### src/rtl/stochastic_adder.sv
`default_nettype none
// ============================================================================
// Module      : stochastic_adder
// Description : Scaled stochastic-computing adder for unipolar bitstreams.
//               y multiplexes a or b under a select bit, so P(y) equals
//               (P(a)+P(b))/2 for a 0.5-probability select. A clocked back
//               end counts the ones in y over each BIT_LENGTH-bit stream and
//               reports the count.
// Ports       : clk, rst        - clock, synchronous active-high reset
//               a, b            - operand bitstream bits
//               rand_bit        - external select bit
//               sel_mode        - 0: select = rand_bit, 1: select = lfsr[0]
//               en              - consume the current bit on this edge
//               clear           - abort the stream, zero the accumulation
//               y               - combinational sum bit
//               ones_count      - ones in y over the last completed stream
//               done            - one-cycle pulse when ones_count updates
//               bit_idx         - index of the next bit within the stream
// Revision    : 1.0 - initial release
// ============================================================================
module stochastic_adder #(
  parameter int          BIT_LENGTH = 128,
  parameter int          CNT_W      = $clog2(BIT_LENGTH + 1),
  parameter logic [15:0] LFSR_SEED  = 16'hACE1
) (
  input  logic             clk,
  input  logic             rst,
  input  logic             a,
  input  logic             b,
  input  logic             rand_bit,
  input  logic             sel_mode,
  input  logic             en,
  input  logic             clear,
  output logic             y,
  output logic [CNT_W-1:0] ones_count,
  output logic             done,
  output logic [CNT_W-1:0] bit_idx
);

  // An all-zero LFSR would lock up, so a zero seed is replaced.
  localparam logic [15:0]      SEED_EFF = (LFSR_SEED == 16'h0000) ? 16'hACE1 : LFSR_SEED;
  localparam logic [CNT_W-1:0] LAST_IDX = CNT_W'(BIT_LENGTH - 1);

  logic [15:0]      lfsr_q, lfsr_d;
  logic [CNT_W-1:0] acc_q, acc_d;
  logic [CNT_W-1:0] idx_q, idx_d;
  logic [CNT_W-1:0] ones_q, ones_d;
  logic             done_q, done_d;

  logic             sel;
  logic             lfsr_fb;
  logic [CNT_W-1:0] y_ext;

  // Select and sum bit: purely combinational, independent of clk/en/rst.
  always_comb begin
    sel = sel_mode ? lfsr_q[0] : rand_bit;
    y   = sel ? a : b;
  end

  always_comb begin
    // Taps x^16 + x^14 + x^13 + x^11 + 1 map to bits 15, 13, 12, 10.
    lfsr_fb = lfsr_q[15] ^ lfsr_q[13] ^ lfsr_q[12] ^ lfsr_q[10];
    y_ext   = {{(CNT_W-1){1'b0}}, y};

    lfsr_d = lfsr_q;
    acc_d  = acc_q;
    idx_d  = idx_q;
    ones_d = ones_q;
    done_d = 1'b0;

    // The LFSR advances with every consumed bit, clear or not.
    if (en) begin
      lfsr_d = {lfsr_q[14:0], lfsr_fb};
    end

    if (clear) begin
      // clear dominates a coincident last bit: no count, no pulse.
      acc_d = '0;
      idx_d = '0;
    end else if (en) begin
      if (idx_q == LAST_IDX) begin
        // acc holds at most BIT_LENGTH-1 here, so the sum fits CNT_W.
        ones_d = acc_q + y_ext;
        done_d = 1'b1;
        acc_d  = '0;
        idx_d  = '0;
      end else begin
        acc_d = acc_q + y_ext;
        idx_d = idx_q + 1'b1;
      end
    end
  end

  always_ff @(posedge clk) begin
    if (rst) begin
      lfsr_q <= SEED_EFF;
      acc_q  <= '0;
      idx_q  <= '0;
      ones_q <= '0;
      done_q <= 1'b0;
    end else begin
      lfsr_q <= lfsr_d;
      acc_q  <= acc_d;
      idx_q  <= idx_d;
      ones_q <= ones_d;
      done_q <= done_d;
    end
  end

  always_comb begin
    ones_count = ones_q;
    done       = done_q;
    bit_idx    = idx_q;
  end

endmodule
`default_nettype wire

### config.mk
export PLATFORM = asap7
export DESIGN_NAME = stochastic_adder
export DESIGN_NICKNAME = d
export VERILOG_FILES = /design/src/rtl/stochastic_adder.sv
export SDC_FILE = /design/constraint.sdc
export NUM_CORES = 1
export LEC_CHECK = 0
export ABC_AREA = 1
export BUFFER_PORTS_ARGS = -buffer_cell BUFx2_ASAP7_75t_R
export CORE_ASPECT_RATIO = 0.8
export CORE_MARGIN = 1
export CORE_UTILIZATION = 45
export CORNER = TC
export CTS_BUF_LIST = BUFx8_ASAP7_75t_R BUFx16f_ASAP7_75t_R
export CTS_CLUSTER_SIZE = 16
export DETAILED_ROUTE_END_ITERATION = 16
export GPL_ROUTABILITY_DRIVEN = 0
export PLACE_DENSITY = 0.66
export SYNTH_ARGS = -nofsm -noshare
export SYNTH_HDL_FRONTEND = slang
export SYNTH_SLANG_ARGS = --single-unit
### constraint.sdc
# times in ps, capacitances in fF
create_clock -name clk -period 744 [get_ports clk]
set_input_delay 148.8 -clock clk [delete_from_list [all_inputs] [get_ports clk]]
set_output_delay 148.8 -clock clk [all_outputs]
set_load 2 [all_outputs]
==> results of run 1 <==
==> synthesized netlist by cell type <==
cell and number:
DFFHQNx1 41, AOI21x1 18, BUFx3 1, AND4x1 1, AND2x4 1, NOR2x1 13, XOR2x2 3, OR3x1 2
OR2x2 2, XOR2x1 2, OA21x2 23, NAND2x2 2, OAI21x1 12, BUFx6f 1, INVx1 43, NAND2x1 21
INVx2 2, AND3x1 6, AND2x2 6, NOR2x2 1, AO21x1 19, NAND3x1 4, XNOR2x2 2, BUFx2 6
==> final cells by class <==
cell class                      count  area, um2
Inverter                           45       2.00
Tap cell                           52       1.52
Fill cell                         357       29.7
Clock buffer                        6       1.05
Multi-Input combinational cell    138       14.4
Timing Repair Buffer               25       1.82
Clock inverter                      2      0.117
Sequential cell                    41       12.0
==> flip-flops by register name (all words and copies together) (netlist names) <==
register and count:
acc_q 8, bit_idx 8, done 1, lfsr_q 16
ones_count 8
==> per-stage QoR <==
| step | util (%) | setup WS [ps] |
|---|---|---|
| finish | 52.5 | 333 |
| global route | 52.5 | 318 |
| CTS | 52.5 | 330 |
| detailed placement | 50.6 | 275 |
| global placement | 50.6 | 279 |
| floorplan | - | 372 |
==> logic make-up (layout without fill, tap and decap cells) <==
| kind of cell | after synthesis | count (layout) |
|---|---|---|
| buffers and inverters | 53 | 78 |
| AO/OA/AOI/OAI | 72 | 72 |
| flip-flops | 41 | 41 |
| AND/OR/NAND/NOR | 59 | 59 |
| XOR/XNOR | 7 | 7 |
==> layer usage <==
metal | vias up | routed length (um) | global-route usage [%]
M7 | - | 0 | 0
M6 | 0 | 0 | 0
M5 | 0 | 6 | 1.23
M4 | 9 | 29 | 2.35
M3 | 72 | 181 | 9.49
M2 | 919 | 224 | 14.4
M1 | 772 | - | -
==> power by group <==
group / internal [uW] / switching (uW) / leakage (uW)
clock: 28.2 / 22.0 / 0.00153
combinational: 6.06 / 7.43 / 0.0183
sequential: 67.6 / 1.56 / 0.00908
total: 102 / 31.0 / 0.0289
==> worst max-delay path by stage <==
| stage | from | to | depth (start not counted) |
|---|---|---|---|
| 6_report | en | acc_q[0] | 5 |
| 2_1_floorplan | sel_mode | y | 5 |
| 5_1_grt | en | acc_q[0] | 5 |
| 3_5_place_dp | en | acc_q[1] | 5 |
| 4_1_cts | en | acc_q[0] | 5 |
| 3_3_place_gp | en | acc_q[0] | 5 |
==> impl_metrics.json, run 1 <==
{
  "slowest_stage": "INVx1",
  "synthTopCellsByArea": "DFFHQNx1 (41%), OA21x2 (8.1%), AOI21x1 (7.2%), INVx1 (6.5%), NAND2x1 (6.3%)",
  "cts_setup_buffers": 0,
  "fin_area_um2": 32.8,
  "cts_root_buf": "BUFx8",
  "postCtsHoldBufs": 0,
  "synth_top_area_share_pct": 41.2,
  "grt_overflow": 0,
  "r2r_cells": 8,
  "drc": 0,
  "numPortBuffers": 25,
  "ios": 26,
  "place_inst": 301,
  "cp_max_fo": 25,
  "grt_pass1_wl_um": 752,
  "holdPathStages": 1,
  "cts.sinks": 41,
  "crit_chain": "BUFx2, INVx1, AOI21x1, AO21x1, AND2x2",
  "clock_latency_ps": 47,
  "hold_violations": 0,
  "critPathKind": "primary input to flip-flop",
  "hold_end": "lfsr_q[15]",
  "fmax_mhz": 2430,
  "tightest_slew_ps": 174,
  "p_per_area_nw_per_um2": 4050,
  "arrival_ps": 447,
  "fin_crit_ps": 411,
  "initial_core_util_pct": 46.3,
  "maxSlewViolCount": 0,
  "numCtsBuffers": 5,
  "grt_max_degree": 26,
  "status": "completed",
  "clk_pin_slew_worst_paths_ps": 16,
  "drt-initial-drc-count": 30,
  "die-area_um2": 101,
  "ir_drop_v": 0.00128,
  "wl_um": 441,
  "finalPower_uw": 133,
  "yosysTopAreaCell": "DFFHQNx1",
  "cellLeakagePower_uw": 0.0289,
  "cts_resized": 0,
  "cp_num_buf_inv": 2,
  "synth_comb_area_leader": "compound AO/OA/AOI/OAI gates",
  "finalNonFillerCells": 309,
  "setup_violations": 0,
  "ant_nets": 0,
  "grt_pass1_vias": 1738,
  "rows": 26,
  "regToRegEndpoint": "ones_count[4]",
  "synth_area_um2": 29.0,
  "final_cell_mix": "INVx1 (44), DFFHQNx1 (41), BUFx2 (25), OA21x2 (23), NAND2x1 (21)",
  "avgSynthCellArea_um2": 0.125,
  "crit_path_start_kind": "primary input",
  "synth-seq-area-share_pct": 41.2,
  "cp_top_family": "buffers and inverters",
  "via_per_inst": 5.73,
  "fin_crit_sh_pct": 55.3,
  "r2r_start": "bit_idx[0]",
  "coreArea_um2": 62.5,
  "worst_hold_path_type": "flip-flop to flip-flop",
  "die_y_um": 9.18,
  "end_kind": "flip-flop",
  "cp_slowest_stage_delay_ps": 98,
  "synth_seq_cells": 41,
  "hpwl_um": 321,
  "yosys.area_share.simple_pct": 19.7,
  "drv_cap": 0,
  "vias": 1772,
  "relSlewSlack_pct": 45.7,
  "grt_usage_pct": 5.62,
  "final_common_cell": "INVx1",
  "drt_pass1_iterations": 3,
  "skew_ps": 2.21,
  "place_area_um2": 31.7,
  "critPathRequiredTime_ps": 780,
  "rsz0062_at_grt": "false",
  "ys_warn_count": 1,
  "fin_setup_tns_ps": 0,
  "hold_slack_ps": 51.0,
  "area_growth_syn_to_layout_pct": 13.2,
  "die_x_um": 11.0,
  "cts_max_level": 2,
  "min-delay-start": "lfsr_q[14]",
  "syn-num-nets": 240,
  "tritoncts": "built",
  "cts_max_path_buffers": 2,
  "reg2reg_slack_ps": 459,
  "drive_above_1_share_pct": 28.8,
  "layout.nets": 264,
  "synth_fa_ha_area_share_pct": 0,
  "synth-compound-area-share_pct": 25.9,
  "synth.distinct_cells": 24,
  "synthCells": 232,
  "routedWlPerCell_um": 1.43,
  "n_antenna_cell": 0,
  "synth_xor_area_share_pct": 3.97
}
(Power assumes the default switching activity.)
==> inputs of run 2 (changes only) <==
Clock period 744 ps to 400 ps, I/O delays scaled along.
==> impl_metrics.json, run 2 (synthesis gave the netlist of run 1 again) <==
{
  "status": "completed",
  "n_fill_cell": 359,
  "die_x_um": 11.0,
  "cts_resized": 0,
  "drc": 0,
  "maxSlewViolCount": 0,
  "fin_crit_ps": 286,
  "fmax_mhz": 3500,
  "tightest_slew_ps": 145,
  "skew_ps": 2.32,
  "rsz0062_at_grt": "false",
  "area_growth_syn_to_layout_pct": 13.6,
  "critPathRequiredTime_ps": 437,
  "cts_max_path_buffers": 2,
  "grt_pass1_wl_um": 760,
  "fin_crit_sh_pct": 71.4,
  "numCtsBuffers": 5,
  "final_common_cell": "INVx1",
  "layout.nets": 266,
  "coreArea_um2": 62.5,
  "regToRegEndpoint": "ones_count[4]",
  "hold_violations": 0,
  "r2r_cells": 8,
  "register_area_um2": 12.0,
  "rows": 26,
  "cts.sinks": 41,
  "wl_um": 452,
  "grt_overflow": 0,
  "clock_latency_ps": 48,
  "hpwl_um": 335,
  "holdPathStages": 1,
  "crit_path_start_kind": "flip-flop",
  "drive_above_1_share_pct": 29.1,
  "ios": 26,
  "min-delay-start": "lfsr_q[8]",
  "cts_setup_buffers": 0,
  "p_per_area_nw_per_um2": 7430,
  "tritoncts": "built",
  "place_inst": 303,
  "final_cell_mix": "INVx1 (44), DFFHQNx1 (41), BUFx2 (25), OA21x2 (23), NAND2x1 (21)",
  "largest_register_ff_count": 16,
  "drt-initial-drc-count": 24,
  "grt_pass1_vias": 1784,
  "setup_violations": 0,
  "critPathKind": "flip-flop to flip-flop",
  "finalNonFillerCells": 310,
  "r2r_start": "bit_idx[1]",
  "grt_max_degree": 25,
  "multi_input_area_um2": 14.4,
  "routedWlPerCell_um": 1.46,
  "cellLeakagePower_uw": 0.0290,
  "end_kind": "flip-flop",
  "arrival_ps": 323,
  "initial_core_util_pct": 46.3,
  "relSlewSlack_pct": 54.7,
  "worst_hold_path_type": "flip-flop to flip-flop",
  "ant_nets": 0,
  "die-area_um2": 101,
  "top_register": "lfsr_q",
  "n_antenna_cell": 0,
  "hold_slack_ps": 51.3,
  "die_y_um": 9.18,
  "cts_max_level": 2,
  "drt_pass1_iterations": 2,
  "ir_drop_v": 0.00251,
  "via_per_inst": 6.02,
  "cts_root_buf": "BUFx8",
  "fin_setup_tns_ps": 0,
  "numPortBuffers": 25,
  "hold_end": "lfsr_q[9]",
  "postCtsHoldBufs": 0,
  "vias": 1866,
  "clk_pin_slew_worst_paths_ps": 15,
  "drv_cap": 0,
  "cp_max_fo": 10,
  "reg2reg_slack_ps": 114,
  "grt_usage_pct": 5.73
}
==> run 2: routing by layer <==
metal  GRT usage, %  up-vias  wire length, um
M3             10.0       76              193
M2             14.1     1000              213
M4             2.39       14               34
M5             1.52        0               10
M7                0        -                0
M6                0        0                0
M1                -      776                -
==> run 2: worst max path at each step <==
stage / start / end / slack [ps] / depth (start not counted)
after floorplan: en / ones_count[4] / 127 / 8
after global placement: sel_mode / ones_count[4] / 103 / 9
after detailed placement: sel_mode / ones_count[4] / 102 / 9
after CTS: bit_idx[1] / ones_count[4] / 112 / 8
after global routing: bit_idx[1] / ones_count[4] / 99 / 8
final: bit_idx[1] / ones_count[4] / 114 / 8
==> run 2: per-stage QoR <==
| stage | utilization [%] | instance area [um2] | worst slack (ps) | total power [uW] |
|---|---|---|---|---|
| after global placement | 50.9 | 31.8 | 103 | 158 |
| after global routing | 52.6 | 32.9 | 98.6 | 251 |
| after floorplan | - | 29.0 | 127 | 155 |
| after detailed placement | 50.9 | 31.8 | 102 | 159 |
| after CTS | 52.6 | 32.9 | 112 | 246 |
| final | 52.6 | 32.9 | 114 | 245 |
==> run 2: final cells by class <==
cell class              count  area share, %
multi-input cells         138           43.6
flip-flops and latches     41           36.3
repair buffers             27           6.07
inverters                  45           6.07
well taps                  52           4.61
clock buffers               6           3.19
clock inverters             1          0.133
==> run 2: power by group <==
group | internal, uW | switching [uW] | leakage, uW
Clock | 51.4 | 38.8 | 0.00146
Sequential | 126 | 2.91 | 0.00908
Combinational | 11.6 | 14.0 | 0.0185
Total | 189 | 55.7 | 0.0290
==> run 2: critical path, stage by stage (launching register included) <==
cell      delay (ps)
DFFHQNx1          64
NOR2x1            28
NAND2x2           25
NOR2x1            21
NAND2x1           28
NOR2x2            34
INVx2             29
AO21x1            23
AND2x4            19
==> inputs of run 3 (changes only) <==
Settings changed: ABC_AREA 1 to 0.
Clock period 400 ps to 270 ps, I/O delays scaled along.
==> impl_metrics.json, run 3 <==
{
  "yosys.area_share.simple_pct": 25.0,
  "ys_async_sr_fraction_pct": 0,
  "wl_um": 488,
  "dr_wl_m3_um": 210,
  "grt_usage_pct": 6.05,
  "initial_core_util_pct": 46.4,
  "synth_area_um2": 29.2,
  "critPathRequiredTime_ps": 313,
  "numCtsBuffers": 5,
  "path_common_cell": "OR4x1",
  "fin_area_um2": 35.1,
  "crit_path_start_kind": "flip-flop",
  "drive_above_1_share_pct": 41.6,
  "ant_nets": 0,
  "fin_crit_ps": 264,
  "synth-seq-area-share_pct": 41.0,
  "setup_violations": 0,
  "vias": 2026,
  "place_area_um2": 33.3,
  "cellLeakagePower_uw": 0.0328,
  "dr_wl_m4_um": 56,
  "cp_num_buf_inv": 0,
  "m2_usage_pct": 15.1,
  "netlist_top_cells_count": "DFFHQNx1 (41), INVx1 (33), NAND2x1 (27)",
  "final_common_cell": "DFFHQNx1",
  "drt-m2-wl_um": 212,
  "top_register": "lfsr_q",
  "tightest_slew_ps": 62.7,
  "final_util_pct": 55.7,
  "synth_flop_cell": "DFFHQNx1",
  "ios": 26,
  "hold_slack_ps": 42.4,
  "skew_ps": 2.12,
  "ir_drop_v": 0.00374,
  "layout.nets": 276,
  "postCtsHoldBufs": 0,
  "synth_comb_area_leader": "simple AND/OR/NAND/NOR gates",
  "ys_warn_count": 1,
  "cp_slowest_stage_delay_ps": 61,
  "final_cell_mix": "DFFHQNx1 (41), INVx1 (34), NAND2x1 (27), BUFx2 (24), BUFx3 (21)",
  "maxSlewViolCount": 0,
  "use_m3_pct": 10.4,
  "synth_top_area_share_pct": 41.0,
  "cp_top_family": "simple AND/OR/NAND/NOR gates",
  "grt_util_m4_pct": 2.69,
  "end_kind": "flip-flop",
  "p_per_area_nw_per_um2": 10600,
  "coreArea_um2": 62.9,
  "slowest_stage": "DFFHQNx1",
  "cts_max_path_buffers": 2,
  "finalNonFillerCells": 321,
  "drc": 0,
  "die_x_um": 11.0,
  "die_y_um": 9.20,
  "grt_pass1_vias": 1839,
  "place_inst": 310,
  "worst_hold_path_type": "primary input to flip-flop",
  "synthCells": 225,
  "rsz0062_at_grt": "false",
  "fin_crit_sh_pct": 97.7,
  "drt-initial-drc-count": 42,
  "via_per_inst": 6.31,
  "grt_max_degree": 19,
  "critPathKind": "flip-flop to flip-flop",
  "tritoncts": "built",
  "fmax_mhz": 3790,
  "drt_pass1_iterations": 2,
  "routedWlPerCell_um": 1.52,
  "clk_pin_slew_worst_paths_ps": 16,
  "arrival_ps": 307,
  "hold_violations": 0,
  "area_growth_syn_to_layout_pct": 20.2,
  "cp_max_fo": 4,
  "synth-compound-area-share_pct": 22.7,
  "cts.sinks": 41,
  "syn-num-nets": 233,
  "clock_latency_ps": 48,
  "synth.distinct_cells": 28,
  "synth_fa_ha_area_share_pct": 0,
  "die-area_um2": 101,
  "yosysTopAreaCell": "DFFHQNx1",
  "reg2reg_slack_ps": 6,
  "n_antenna_cell": 0,
  "cts_root_buf": "BUFx8",
  "grt_pass1_wl_um": 819,
  "synth_seq_cells": 41,
  "numPortBuffers": 25,
  "cts_max_level": 2,
  "status": "completed",
  "drv_cap": 0,
  "hpwl_um": 373,
  "synthTopCellsByArea": "DFFHQNx1 (41%), NAND2x1 (8.1%), AO21x1 (5.1%), INVx1 (4.9%), AND2x2 (4.5%)",
  "grt_overflow": 0,
  "avgSynthCellArea_um2": 0.130,
  "largest_register_ff_count": 16,
  "crit_chain": "OR4x1, OR4x1, OR4x1, AND2x2, AO32x2",
  "synth_xor_area_share_pct": 3.85,
  "yosys.cell_count.top_type": "DFFHQNx1",
  "rows": 26,
  "relSlewSlack_pct": 80.4,
  "busiest_layer": "M2"
}
run 3: cell count changes in the layout (fill, tap and decap cells not counted), moves of 8 or more:
| cell | previous run | this run |
|---|---|---|
| BUFx3 | 2 | 21 |
| OA21x2 | 23 | 6 |
| INVx1 | 44 | 34 |
| OA211x2 | 0 | 11 |
| AOI21x1 | 18 | 0 |
| AND2x2 | 6 | 14 |
| NOR2x1 | 13 | 3 |
run 3: cells by family after synthesis:
logic type | after synthesis
AOI/OAI and AO/OA | 54
and+or+nand+nor | 80
xor gates and xnor gates | 7
buffers and inverters | 43
DFF | 41
run 3: per-layer routing:
| layer | share of wire (%) | vias up |
|---|---|---|
| M7 | 0 | - |
| M6 | 0 | 0 |
| M5 | 1.8 | 0 |
| M4 | 11 | 14 |
| M3 | 43 | 105 |
| M2 | 43 | 1066 |
| M1 | - | 841 |
run 3: final timing paths:
kind | from | to | cells past startpoint
setup / recovery | bit_idx[5] | ones_count[6] | 5
hold / removal | clear | acc_q[0] | 3
setup reg to reg | bit_idx[5] | ones_count[6] | 5
hold reg to reg | lfsr_q[6] | lfsr_q[6] | 2
run 3: timing repair:
| item | CTS | global route |
|---|---|---|
| setup buffers | 2 | 1 |
| gates resized for setup | 2 | 4 |
| gates cloned | 0 | 0 |
| setup endpoints to repair | 1 | 5 |
| pin swaps | 0 | 1 |
run 3: layout make-up:
class	count	area [um2]
Clock buffer	6	1.05
Fill cell	326	27.8
Multi-Input combinational cell	141	15.4
Sequential cell	41	12.0
Timing Repair Buffer	45	3.59
Tap cell	52	1.52
Clock inverter	2	0.117
Inverter	34	1.50
run 3: worst reg2reg max path: stages (launching register included):
cell and delay (ps):
DFFHQNx1 61, OR4x1 42, OR4x1 43, OR4x1 50, AND2x2 28, AO32x2 35
run 3: power breakdown:
| group | internal (uW) | leakage [uW] | total (uW) | switching, uW |
|---|---|---|---|---|
| combinational | 22.8 | 0.0223 | 43.5 | 20.7 |
| sequential | 186 | 0.00905 | 190 | 3.44 |
| clock | 77.6 | 0.00153 | 137 | 59.8 |
| total | 287 | 0.0328 | 371 | 84.0 |
run 3: per-stage QoR:
stage / TNS, ps / worst slack, ps / power, uW
final: 0 / 6.10 / 371
after global routing: 0 / 0.693 / 379
after CTS: 0 / 0.966 / 371
after detailed placement: 0 / 2.24 / 235
after global placement: 0 / 8.16 / 235
after floorplan: -14.4 / -3.59 / 228
